===== src/rtl/wash_phase_timer_if.sv =====
// rtl/wash_phase_timer_if.sv - FSM-side bundle for the wash phase timer
interface wash_phase_timer_if;
  logic       tick;
  logic       pause;
  logic [1:0] temp_select;
  logic [1:0] cloth_type;
  logic [1:0] cycle_duration;
  logic       fill_water, wash, rinse, spin, drain, dry;
  logic       fill_done, wash_done, rinse_done, spin_done, drain_done, dry_done;
  logic [7:0] mins_left;
  logic       busy;
  logic       phase_err;

  modport master (
    output tick, pause, temp_select, cloth_type, cycle_duration,
    output fill_water, wash, rinse, spin, drain, dry,
    input  fill_done, wash_done, rinse_done, spin_done, drain_done, dry_done,
    input  mins_left, busy, phase_err
  );

  modport slave (
    input  tick, pause, temp_select, cloth_type, cycle_duration,
    input  fill_water, wash, rinse, spin, drain, dry,
    output fill_done, wash_done, rinse_done, spin_done, drain_done, dry_done,
    output mins_left, busy, phase_err
  );
endinterface


===== src/rtl/wash_phase_timer.sv =====
// rtl/wash_phase_timer.sv - times washing-machine phases from a programme table
module wash_phase_timer #(
  parameter int TICKS_PER_MIN = 60,
  parameter int SUB_W         = 6
) (
  input  logic              clk,
  input  logic              reset,
  wash_phase_timer_if.slave bus
);

  typedef enum logic [2:0] {
    PH_NONE, PH_FILL, PH_WASH, PH_RINSE, PH_SPIN, PH_DRAIN, PH_DRY
  } phase_e;

  localparam logic [SUB_W-1:0] SUB_LAST = SUB_W'(TICKS_PER_MIN - 1);

  phase_e           phase_code, cur_phase_q, cur_phase_d;
  logic [7:0]       mins_left_q, mins_left_d, dur;
  logic [SUB_W-1:0] sub_cnt_q, sub_cnt_d;
  logic             phase_err_q, phase_err_d;
  logic [5:0]       phase_vec;
  logic             multi_phase;
  logic [1:0]       cyc;

  assign phase_vec   = {bus.fill_water, bus.wash, bus.rinse, bus.spin, bus.drain, bus.dry};
  assign multi_phase = (phase_vec & (phase_vec - 6'd1)) != 6'd0;
  assign cyc         = (bus.cycle_duration == 2'b11) ? 2'b00 : bus.cycle_duration;

  always_comb begin
    phase_code = PH_NONE;
    if      (bus.fill_water) phase_code = PH_FILL;
    else if (bus.wash)       phase_code = PH_WASH;
    else if (bus.rinse)      phase_code = PH_RINSE;
    else if (bus.spin)       phase_code = PH_SPIN;
    else if (bus.drain)      phase_code = PH_DRAIN;
    else if (bus.dry)        phase_code = PH_DRY;
  end

  // Programme table: columns are the 30/45/60 minute cycles.
  always_comb begin
    dur = 8'd0;
    case (phase_code)
      PH_FILL:  dur = (cyc == 2'b00) ? 8'd3  : (cyc == 2'b01) ? 8'd4  : 8'd5;
      PH_WASH:  dur = (cyc == 2'b00) ? 8'd10 : (cyc == 2'b01) ? 8'd15 : 8'd20;
      PH_RINSE: dur = (cyc == 2'b00) ? 8'd6  : (cyc == 2'b01) ? 8'd10 : 8'd13;
      PH_SPIN:  dur = (cyc == 2'b00) ? 8'd4  : (cyc == 2'b01) ? 8'd6  : 8'd8;
      PH_DRAIN: dur = (cyc == 2'b00) ? 8'd2  : (cyc == 2'b01) ? 8'd3  : 8'd4;
      PH_DRY:   dur = (cyc == 2'b00) ? 8'd5  : (cyc == 2'b01) ? 8'd7  : 8'd10;
      default:  dur = 8'd0;
    endcase
    if ((phase_code == PH_SPIN || phase_code == PH_DRY) && bus.cloth_type != 2'b00)
      dur = ((dur >> 1) == 8'd0) ? 8'd1 : (dur >> 1);
    if (phase_code == PH_FILL && bus.temp_select == 2'b10)
      dur = dur + 8'd2;
  end

  always_comb begin
    cur_phase_d = cur_phase_q;
    mins_left_d = mins_left_q;
    sub_cnt_d   = sub_cnt_q;
    phase_err_d = phase_err_q | multi_phase;
    if (phase_code == PH_NONE) begin
      cur_phase_d = PH_NONE;
      mins_left_d = 8'd0;
      sub_cnt_d   = '0;
    end else if (phase_code != cur_phase_q) begin
      // Entry (including direct jumps) reloads; config is only sampled here.
      cur_phase_d = phase_code;
      mins_left_d = dur;
      sub_cnt_d   = '0;
    end else if (mins_left_q != 8'd0 && bus.tick && !bus.pause) begin
      if (sub_cnt_q == SUB_LAST) begin
        sub_cnt_d   = '0;
        mins_left_d = mins_left_q - 8'd1;
      end else begin
        sub_cnt_d   = sub_cnt_q + 1'b1;
      end
    end
  end

  always_ff @(posedge clk or posedge reset) begin
    if (reset) begin
      cur_phase_q <= PH_NONE;
      mins_left_q <= 8'd0;
      sub_cnt_q   <= '0;
      phase_err_q <= 1'b0;
    end else begin
      cur_phase_q <= cur_phase_d;
      mins_left_q <= mins_left_d;
      sub_cnt_q   <= sub_cnt_d;
      phase_err_q <= phase_err_d;
    end
  end

  assign bus.fill_done  = (cur_phase_q == PH_FILL)  && (phase_code == PH_FILL)  && (mins_left_q == 8'd0);
  assign bus.wash_done  = (cur_phase_q == PH_WASH)  && (phase_code == PH_WASH)  && (mins_left_q == 8'd0);
  assign bus.rinse_done = (cur_phase_q == PH_RINSE) && (phase_code == PH_RINSE) && (mins_left_q == 8'd0);
  assign bus.spin_done  = (cur_phase_q == PH_SPIN)  && (phase_code == PH_SPIN)  && (mins_left_q == 8'd0);
  assign bus.drain_done = (cur_phase_q == PH_DRAIN) && (phase_code == PH_DRAIN) && (mins_left_q == 8'd0);
  assign bus.dry_done   = (cur_phase_q == PH_DRY)   && (phase_code == PH_DRY)   && (mins_left_q == 8'd0);
  assign bus.mins_left  = mins_left_q;
  assign bus.busy       = (cur_phase_q != PH_NONE);
  assign bus.phase_err  = phase_err_q;

endmodule

===== src/flat_wrapper.sv =====
// flat-port wrapper written by rule: the top's interface ports become plain ports
module wash_phase_timer_flat 
#(
  parameter int TICKS_PER_MIN = 60,
  parameter int SUB_W         = 6
)
  (clk, reset, bus_tick, bus_pause, bus_temp_select, bus_cloth_type, bus_cycle_duration, bus_fill_water, bus_wash, bus_rinse, bus_spin, bus_drain, bus_dry, bus_fill_done, bus_wash_done, bus_rinse_done, bus_spin_done, bus_drain_done, bus_dry_done, bus_mins_left, bus_busy, bus_phase_err);
  wash_phase_timer_if bus_i ();
  input  logic clk;
  input  logic reset;
  input wire logic [$bits(bus_i.tick)-1:0] bus_tick;
  input wire logic [$bits(bus_i.pause)-1:0] bus_pause;
  input wire logic [$bits(bus_i.temp_select)-1:0] bus_temp_select;
  input wire logic [$bits(bus_i.cloth_type)-1:0] bus_cloth_type;
  input wire logic [$bits(bus_i.cycle_duration)-1:0] bus_cycle_duration;
  input wire logic [$bits(bus_i.fill_water)-1:0] bus_fill_water;
  input wire logic [$bits(bus_i.wash)-1:0] bus_wash;
  input wire logic [$bits(bus_i.rinse)-1:0] bus_rinse;
  input wire logic [$bits(bus_i.spin)-1:0] bus_spin;
  input wire logic [$bits(bus_i.drain)-1:0] bus_drain;
  input wire logic [$bits(bus_i.dry)-1:0] bus_dry;
  output wire logic [$bits(bus_i.fill_done)-1:0] bus_fill_done;
  output wire logic [$bits(bus_i.wash_done)-1:0] bus_wash_done;
  output wire logic [$bits(bus_i.rinse_done)-1:0] bus_rinse_done;
  output wire logic [$bits(bus_i.spin_done)-1:0] bus_spin_done;
  output wire logic [$bits(bus_i.drain_done)-1:0] bus_drain_done;
  output wire logic [$bits(bus_i.dry_done)-1:0] bus_dry_done;
  output wire logic [$bits(bus_i.mins_left)-1:0] bus_mins_left;
  output wire logic [$bits(bus_i.busy)-1:0] bus_busy;
  output wire logic [$bits(bus_i.phase_err)-1:0] bus_phase_err;
  assign bus_i.tick = bus_tick;
  assign bus_i.pause = bus_pause;
  assign bus_i.temp_select = bus_temp_select;
  assign bus_i.cloth_type = bus_cloth_type;
  assign bus_i.cycle_duration = bus_cycle_duration;
  assign bus_i.fill_water = bus_fill_water;
  assign bus_i.wash = bus_wash;
  assign bus_i.rinse = bus_rinse;
  assign bus_i.spin = bus_spin;
  assign bus_i.drain = bus_drain;
  assign bus_i.dry = bus_dry;
  assign bus_fill_done = bus_i.fill_done;
  assign bus_wash_done = bus_i.wash_done;
  assign bus_rinse_done = bus_i.rinse_done;
  assign bus_spin_done = bus_i.spin_done;
  assign bus_drain_done = bus_i.drain_done;
  assign bus_dry_done = bus_i.dry_done;
  assign bus_mins_left = bus_i.mins_left;
  assign bus_busy = bus_i.busy;
  assign bus_phase_err = bus_i.phase_err;
  wash_phase_timer #(.TICKS_PER_MIN(TICKS_PER_MIN), .SUB_W(SUB_W)) u_core (.clk(clk), .reset(reset), .bus(bus_i));
endmodule

===== config.mk =====
export PLATFORM = asap7
export DESIGN_NAME = wash_phase_timer_flat
export DESIGN_NICKNAME = d
export VERILOG_FILES = /design/src/rtl/wash_phase_timer_if.sv /design/src/rtl/wash_phase_timer.sv /design/src/flat_wrapper.sv
export SDC_FILE = /design/constraint.sdc
export NUM_CORES = 1
export LEC_CHECK = 0
export ABC_AREA = 1
export BUFFER_PORTS_ARGS = -buffer_cell BUFx2_ASAP7_75t_R
export CAP_MARGIN = 30
export CORE_MARGIN = 2
export CORE_UTILIZATION = 43
export CORNER = BC
export CTS_CLUSTER_SIZE = 28
export DETAILED_ROUTE_END_ITERATION = 6
export PLACE_DENSITY = 0.71
export SLEW_MARGIN = 30
export SYNTH_ARGS = -nofsm -noshare
export SYNTH_HDL_FRONTEND = slang
export SYNTH_SLANG_ARGS = --single-unit
export TNS_END_PERCENT = 100

===== constraint.sdc =====
# times in ps, capacitances in fF
create_clock -name clk -period 260 [get_ports clk]
set_clock_uncertainty 20 [all_clocks]
set_input_delay 39 -clock clk [delete_from_list [all_inputs] [get_ports clk]]
set_output_delay 39 -clock clk [all_outputs]
set_load 0.5 [all_outputs]

==> impl_metrics.json, run 1 <==
{
  "critPathMaxFanout": 2,
  "slew_headroom_pct": 65.21,
  "grt_pass1_wl_um": 812,
  "ys_ff_latch": 18,
  "gp_congestion": 0.5372,
  "hold_path.class": "input pin to async pin",
  "fmax_ghz": 3.628,
  "whs_ps": 7.183,
  "first_iter_violations": 25,
  "hold_viol_final": 0,
  "ios": 32,
  "synthCells": 219,
  "layout.cells.non_filler": 347,
  "maxCapViolations": 0,
  "crit_end": "bus_spin_done",
  "r2r_cells": 12,
  "ys.flop_type": "DFFASRHQNx1",
  "drt_first_pass_iters": 2,
  "worstPathRequired_ps": 201,
  "yosysTopAreaCell": "DFFASRHQNx1",
  "wl_m4_um": 44,
  "avgViaCountPerCell": 5.605,
  "grt_max_degree": 19,
  "die_h_um": 11.73,
  "cp-start-kind": "flip-flop",
  "synth_cell_type_count": 33,
  "drt-m2-wl_um": 191,
  "drc": 0,
  "fill_cells": 335,
  "core-area_um2": 57.97,
  "die_area_um2": 137.5,
  "cts_root_buffer": "BUFx2",
  "period_share_pct": 106.0,
  "yosys.area.top_type_share_pct": 26.59,
  "ctsHtreeMaxLevel": 1,
  "clockBufferDepth": 2,
  "finalSetupViolCount": 6,
  "power_density_mw_per_mm2": 10840,
  "start_util_pct": 44.27,
  "syn_avg_cell_area_um2": 0.1172,
  "synth_most_common_cell": "INVx1",
  "overflow": 0,
  "arrival_ps": 217,
  "clkSinkCount": 18,
  "antenna_cells": 0,
  "fin_nets": 309,
  "netlist_area_um2": 25.66,
  "via_count": 1945,
  "dp.cells": 337,
  "layout-drive-gt1-share_pct": 33.68,
  "status": "finished, violations left",
  "critPathKind": "flip-flop to output port",
  "timing.rr.start": "u_core.bus.mins_left[1]",
  "ant_nets": 0,
  "tritoncts": "done",
  "fin_ws_ps": -15.64,
  "route.m3.wl_um": 237,
  "synth_commonest_cells": "INVx1, NOR2x1, NAND2x1",
  "numCtsBuffers": 3,
  "wl_um": 488,
  "grt_pass1_vias": 1822,
  "peakVddDrop_mv": 2.893,
  "reg2reg_to": "u_core.bus.mins_left[4]",
  "cts.clk_slew.worst_paths_ps": 22,
  "failed_checks": "negative setup slack",
  "yosys_warnings": 1,
  "startpoint": "u_core.bus.mins_left[1]",
  "finalSetupTns_ps": -57.46,
  "rows": 28,
  "grt_use_total_pct": 4.488,
  "syn_to_final_growth_pct": 26.87,
  "p_leak_nw": 18.18,
  "slew_viol_final": 0,
  "tightest_slew_ps": 111.3,
  "ys_top_cells_by_area": "DFFASRHQNx1, NOR2x1, INVx1",
  "ys_seq_area_share_pct": 26.59,
  "rrSetupSlack_ps": 3,
  "crit_path_end_kind": "output port",
  "port_buffers": 31,
  "hpwlAfterDp_um": 418.4,
  "synthArstFlopShare_pct": 100.0,
  "die_x_um": 11.73,
  "wl_per_cell_um": 1.406,
  "rsz0062_at_grt": "yes",
  "cts_hold_buffers": 0,
  "clk_latency_ps": 33,
  "period_minus_slack_ps": 275.6
}
==> worst max-delay path, cell delays in order, from the launching register on <==
cell         delay (ps)
DFFASRHQNx1          47
AND2x4               19
NAND2x2               6
OR4x1                28
NOR2x1               12
AND2x2               16
AND3x1               20
AND4x1               22
BUFx3                13
==> layout make-up <==
| type | count | area, um^2 | share of cell area [%] |
|---|---|---|---|
| Clock buffer | 3 | 0.2187 | 0.6717 |
| Inverter | 51 | 2.435 | 7.479 |
| Multi-Input combinational cell | 147 | 16.27 | 49.98 |
| Sequential cell | 18 | 6.823 | 20.96 |
| Tap cell | 56 | 1.633 | 5.016 |
| Tie cell | 18 | 0.7873 | 2.418 |
| Timing Repair Buffer | 54 | 4.389 | 13.48 |
==> per-layer routing <==
metal | share of wire [%] | up-vias | GRT usage, %
M5 | 3.1 | 0 | 1.231
M2 | 39 | 1036 | 9.432
M3 | 49 | 70 | 8.998
M4 | 9.0 | 15 | 2.132
M1 | - | 824 | -
M7 | 0 | - | 0
M6 | 0 | 0 | 0
==> sequential cells by signal (all words and copies together), names as in the netlist <==
name / flops
u_core.bus.mins_left: 8
u_core.bus.phase_err: 1
u_core.cur_phase_q: 3
u_core.sub_cnt_q: 6
==> logic make-up after synthesis <==
logic type	Yosys count	synth area share, %
other	1	0.1705
adder cells (fa/ha/maj)	1	0.5114
XOR/XNOR	9	5.682
buffers and inverters	53	10.28
flip-flops	18	26.59
AND/OR/NAND/NOR	91	36.14
AO/OA/AOI/OAI	46	20.63
==> repair_timing <==
item / in CTS / in global routing
gates resized for setup: 4 / 4
endpoints found under the hold margin: 0 / 0
pin swaps: 5 / 6
setup buffers: 5 / 2
setup endpoints to repair: 6 / 7
cloned: 0 / 0
==> cell usage in the layout (no fill, tap or decap), drive strengths merged <==
master and instances:
BUF 57, INV 51, NOR2 29, NAND2 24, DFFASRHQN 18, TIEHI 18
OAI21 15, AND3 11, AOI21 9, XOR2 9, AO21 8, OA21 7
NAND3 7, AND2 6, OR4 4, NOR3 3, AOI211 3, OR5 2
OAI22 2, AO22 2, OR3 2, OR2 1, AND4 1, MAJ 1
AND5 1
==> worst min path at each step <==
| stage | from | to |
|---|---|---|
| finish | reset | u_core.sub_cnt_q[2] |
| global route | reset | u_core.sub_cnt_q[2] |
| floorplan | u_core.bus.mins_left[4] | u_core.bus.mins_left[4] |
| global placement | u_core.bus.mins_left[4] | u_core.bus.mins_left[4] |
| detailed placement | u_core.bus.mins_left[4] | u_core.bus.mins_left[4] |
| CTS | reset | u_core.sub_cnt_q[2] |
==> where the power goes <==
group | total (W) | switching, W | internal (W)
Clock | 0.0000469 | 0.0000310 | 0.0000158
Sequential | 0.0000949 | 0.00000940 | 0.0000855
Combinational | 0.000211 | 0.000112 | 0.0000990
Total | 0.000353 | 0.000153 | 0.000200
==> stage by stage <==
| stage | power [W] | instance area [um^2] | setup WS [ps] | utilization (%) |
|---|---|---|---|---|
| 3_3_place_gp | 0.0002874 | 31.52 | 7.050 | 54.38 |
| 4_1_cts | 0.0003481 | 32.24 | -14.48 | 55.61 |
| 2_1_floorplan | 0.0002420 | 26.46 | -8.574 | - |
| 5_1_grt | 0.0003671 | 32.56 | -22.12 | 56.16 |
| 6_report | 0.0003528 | 32.56 | -15.64 | 56.16 |
| 3_5_place_dp | 0.0002891 | 31.52 | 4.598 | 54.38 |
No activity file was read; power rests on OpenSTA's default activity.
==> run 2, diff against run 1 <==
- RECOVER_POWER: not set -> 100
==> impl_metrics.json, run 2 (same netlist as run 1, synthesis figures left out) <==
{
  "status": "finished, violations left",
  "failed_checks": "negative setup slack",
  "rrSetupSlack_ps": 0.7,
  "tritoncts": "done",
  "fill_cells": 340,
  "hold_viol_final": 0,
  "maxCapViolations": 0,
  "critPathKind": "flip-flop to output port",
  "peakVddDrop_mv": 3.067,
  "regArea_um2": 6.823,
  "cts_hold_buffers": 0,
  "fmax_ghz": 3.628,
  "core-area_um2": 57.97,
  "tightest_slew_ps": 111.3,
  "cp-start-kind": "flip-flop",
  "syn_to_final_growth_pct": 26.59,
  "first_iter_violations": 25,
  "power_w": 0.0003513,
  "post-place-ws_ps": 4.598,
  "timing.rr.start": "u_core.bus.mins_left[0]",
  "grt_max_degree": 19,
  "start_util_pct": 44.27,
  "layout-drive-gt1-share_pct": 33.33,
  "wl_per_cell_um": 1.406,
  "clkPwrFrac_pct": 13.3,
  "via_count": 1945,
  "r2r_cells": 12,
  "hpwlAfterDp_um": 418.4,
  "die_area_um2": 137.5,
  "p_comb_share_pct": 59.7,
  "die_h_um": 11.73,
  "arrival_ps": 217,
  "hold_path.class": "input pin to async pin",
  "clk_latency_ps": 33,
  "crit_path_end_kind": "output port",
  "rows": 28,
  "die_x_um": 11.73,
  "finalSetupViolCount": 6,
  "clockBufferDepth": 2,
  "cts.clk_slew.worst_paths_ps": 22,
  "critPathMaxFanout": 2,
  "p_leak_nw": 18.06,
  "sequentialPowerShare_pct": 27.0,
  "startpoint": "u_core.bus.mins_left[1]",
  "numCtsBuffers": 3,
  "drt_first_pass_iters": 2,
  "overflow": 0,
  "fin_nets": 309,
  "ctsHtreeMaxLevel": 1,
  "mostFrequentLayoutCells": "INVx1, BUFx2, NOR2x1, BUFx3, NAND2x1",
  "worstPathRequired_ps": 201,
  "reg2reg_to": "u_core.bus.mins_left[4]",
  "antenna_cells": 0,
  "whs_ps": 7.190,
  "period_share_pct": 106.0,
  "power_density_mw_per_mm2": 10810,
  "largest_register_ffs": 8,
  "slew_viol_final": 0,
  "layout.cells.non_filler": 347,
  "port_buffers": 31,
  "power_switching_w": 0.0001523,
  "rsz0062_at_grt": "yes",
  "gp_congestion": 0.5372,
  "cts_root_buffer": "BUFx2",
  "grt_use_total_pct": 4.488,
  "grt_pass1_wl_um": 812,
  "slew_headroom_pct": 65.21,
  "ios": 32,
  "final_common_cell": "INVx1",
  "grt_pass1_vias": 1822,
  "fin_ws_ps": -15.64,
  "drc": 0,
  "multi_input_area_um2": 16.27,
  "crit_end": "bus_spin_done",
  "wl_um": 488,
  "ant_nets": 0,
  "dp.cells": 337,
  "clkSinkCount": 18,
  "cellInternalPower_w": 0.0001989,
  "p_sw_share_pct": 43.36,
  "period_minus_slack_ps": 275.6,
  "avgViaCountPerCell": 5.605
}
run 2: cell types whose count changed in the layout (fill, tap and decap cells not counted):
cell	delta
BUFx2	+4
BUFx3	-4
INVx1	+1
INVx2	-1
run 2: worst min-delay path by stage:
stage | start | to | cells past startpoint
global placement | u_core.bus.mins_left[4] | u_core.bus.mins_left[4] | 2
floorplan | u_core.bus.mins_left[4] | u_core.bus.mins_left[4] | 1
global route | reset | u_core.sub_cnt_q[2] | 2
finish | reset | u_core.sub_cnt_q[2] | 2
CTS | reset | u_core.sub_cnt_q[2] | 2
detailed placement | u_core.bus.mins_left[4] | u_core.bus.mins_left[4] | 2
run 2: timing repair:
action,4_1_cts,5_1_grt
setup buffers,5,2
pin swaps,5,6
setup endpoints to repair,6,7
gates resized for setup,4,4
endpoints found under the hold margin,0,0
cloned,0,0
run 2: layer usage:
layer,global-route usage (%),wire (um),vias up
M7,0,0,-
M6,0,0,0
M5,1.231,15,0
M4,2.132,43,15
M3,8.998,237,70
M2,9.432,191,1036
M1,-,-,824
run 2: layout make-up:
class	count	area share, %
Sequential cell	18	21.01
Tap cell	56	5.027
Tie cell	18	2.424
Inverter	51	7.451
Timing Repair Buffer	54	13.33
Multi-Input combinational cell	147	50.09
Clock buffer	3	0.6733
run 2: worst max-delay path, cell delays in order (launching register included):
cell and delay (ps):
DFFASRHQNx1 47, AND2x4 19, NAND2x2 6, OR4x1 28, NOR2x1 12, AND2x2 16, AND3x1 20, AND4x1 22
BUFx3 13
run 2: metrics by stage:
step / TNS, ps / area [um^2] / utilization (%)
finish: -57.49 / 32.48 / 56.04
floorplan: -54.95 / 26.46 / -
global placement: 0 / 31.52 / 54.38
detailed placement: 0 / 31.52 / 54.38
global route: -119.5 / 32.48 / 56.04
CTS: -52.41 / 32.24 / 55.61
run 2: power groups by stage:
stage / Clock [W] / Sequential, W / Combinational, W
global placement: 0 / 0.0000968 / 0.000191
detailed placement: 0 / 0.0000973 / 0.000192
floorplan: 0 / 0.0000982 / 0.000144
CTS: 0.0000473 / 0.0000950 / 0.000206
global route: 0.0000504 / 0.0000954 / 0.000220
finish: 0.0000469 / 0.0000948 / 0.000210
==> run 3, diff against run 2 <==
- CTS_BUF_LIST: not set -> BUFx4_ASAP7_75t_R BUFx8_ASAP7_75t_R BUFx16f_ASAP7_75t_R
==> impl_metrics.json, run 3 (same netlist as run 1, synthesis figures left out) <==
{
  "multi_input_area_um2": 16.21,
  "grt_pass1_wl_um": 808,
  "grt_pass1_vias": 1815,
  "p_sw_share_pct": 41.93,
  "slew_viol_final": 0,
  "arrival_ps": 219,
  "cts_root_buffer": "BUFx4",
  "core-area_um2": 57.97,
  "peakVddDrop_mv": 3.986,
  "cp-start-kind": "flip-flop",
  "final_common_cell": "INVx1",
  "clockBufferDepth": 2,
  "syn_to_final_growth_pct": 25.40,
  "gp_congestion": 0.5372,
  "p_leak_nw": 17.63,
  "drc": 0,
  "path_buf_inv": 1,
  "reg2reg_to": "u_core.bus.mins_left[2]",
  "post-place-ws_ps": 4.598,
  "fmax_ghz": 3.595,
  "avgViaCountPerCell": 5.623,
  "ios": 32,
  "slowest_delay_ps": 45,
  "fin_ws_ps": -18.16,
  "clkPwrFrac_pct": 16.5,
  "power_switching_w": 0.0001494,
  "cts.clk_slew.worst_paths_ps": 15,
  "grt_use_total_pct": 4.448,
  "rrSetupSlack_ps": 7,
  "crit_slowest_cell": "DFFASRHQNx1",
  "rows": 28,
  "crit_family": "simple AND/OR/NAND/NOR gates",
  "fill_cells": 337,
  "fin_util_pct": 55.51,
  "worstPathRequired_ps": 201,
  "start_util_pct": 44.27,
  "period_minus_slack_ps": 278.2,
  "status": "finished, violations left",
  "maxCapViolations": 0,
  "fin_nets": 307,
  "mostFrequentLayoutCells": "INVx1, BUFx2, NOR2x1, BUFx3, NAND2x1",
  "hold_viol_final": 0,
  "largest_register_ffs": 8,
  "die_x_um": 11.73,
  "p_comb_share_pct": 56.8,
  "crit_path_end_kind": "output port",
  "clkSinkCount": 18,
  "ctsHtreeMaxLevel": 1,
  "critPathKind": "flip-flop to output port",
  "slew_headroom_pct": 65.32,
  "die_area_um2": 137.5,
  "cp_cell_sequence": "AND2x4 > NAND2x2 > OR4x1 > NOR2x1 > AND2x2 > AND3x1 > AND4x1 > BUFx3",
  "period_share_pct": 107.0,
  "power_density_mw_per_mm2": 11080,
  "antenna_cells": 0,
  "regArea_um2": 6.823,
  "finalSetupViolCount": 6,
  "hpwlAfterDp_um": 418.4,
  "startpoint": "u_core.bus.mins_left[1]",
  "tightest_slew_ps": 111.0,
  "hold_path.class": "input pin to async pin",
  "clk_latency_ps": 38,
  "tritoncts": "done",
  "via_count": 1940,
  "rsz0062_at_grt": "yes",
  "grt_max_degree": 19,
  "critPathMaxFanout": 2,
  "cellInternalPower_w": 0.0002069,
  "wl_um": 484,
  "drt_first_pass_iters": 2,
  "failed_checks": "negative setup slack",
  "numCtsBuffers": 3,
  "layout-drive-gt1-share_pct": 31.83,
  "ant_nets": 0,
  "wl_per_cell_um": 1.403,
  "port_buffers": 31,
  "first_iter_violations": 14,
  "timing.rr.start": "u_core.bus.mins_left[1]",
  "die_h_um": 11.73,
  "sequentialPowerShare_pct": 26.7,
  "r2r_cells": 11,
  "overflow": 0
}
-- run 3: changes by cell type in the layout (fill, tap and decap cells not counted), moves of 2 or more --
cell   change
BUFx2      -3
INVx1      +3
INVx2      -2
BUFx4      +3
-- run 3: power groups by stage --
stage	combinational, W	sequential, W	clock, W
floorplan	0.000144	0.0000982	0
global placement	0.000191	0.0000968	0
detailed placement	0.000192	0.0000973	0
CTS	0.000206	0.0000954	0.0000592
global route	0.000212	0.0000959	0.0000622
finish	0.000202	0.0000952	0.0000588
-- run 3: worst max path at each step --
stage / endpoint / cells past startpoint
global placement: u_core.sub_cnt_q[4] / 12
floorplan: u_core.bus.mins_left[6] / 10
detailed placement: u_core.sub_cnt_q[4] / 11
CTS: bus_spin_done / 8
finish: bus_spin_done / 8
global route: bus_spin_done / 8
-- run 3: timing repair --
item / in CTS / in global routing
gates resized for setup: 4 / 0
setup buffers: 5 / 0
endpoints found under the setup margin: 6 / 6
endpoints found under the hold margin: 0 / 0
hold buffers: 0 / 0
pin swaps: 5 / 0
gates cloned: 0 / 0
-- run 3: metal layers --
layer	vias up	wire length [um]	share of wire [%]	global-route usage [%]
M1	820	-	-	-
M2	1033	188	39	9.432
M3	72	237	49	8.953
M4	15	44	9.1	2.132
M5	0	14	2.9	1.051
M6	0	0	0	0
M7	-	0	0	0
-- run 3: layout make-up --
type | instances | share of cell area, %
Timing Repair Buffer | 52 | 12.73
Sequential cell | 18 | 21.21
Clock buffer | 3 | 0.9515
Multi-Input combinational cell | 147 | 50.39
Tie cell | 18 | 2.447
Tap cell | 56 | 5.075
Inverter | 51 | 7.204
-- run 3: metrics by stage --
stage	total power, W	hold slack (ps)	TNS, ps	cell area, um^2	std cells
final	0.0003564	3.809	-73.97	32.18	345
after global routing	0.0003706	8.021	-112.5	32.18	345
after CTS	0.0003605	6.945	-69.58	32.32	345
after detailed placement	0.0002891	29.45	0	31.52	337
after global placement	0.0002874	29.33	0	31.52	337
after floorplan	0.0002420	19.69	-54.95	26.46	236
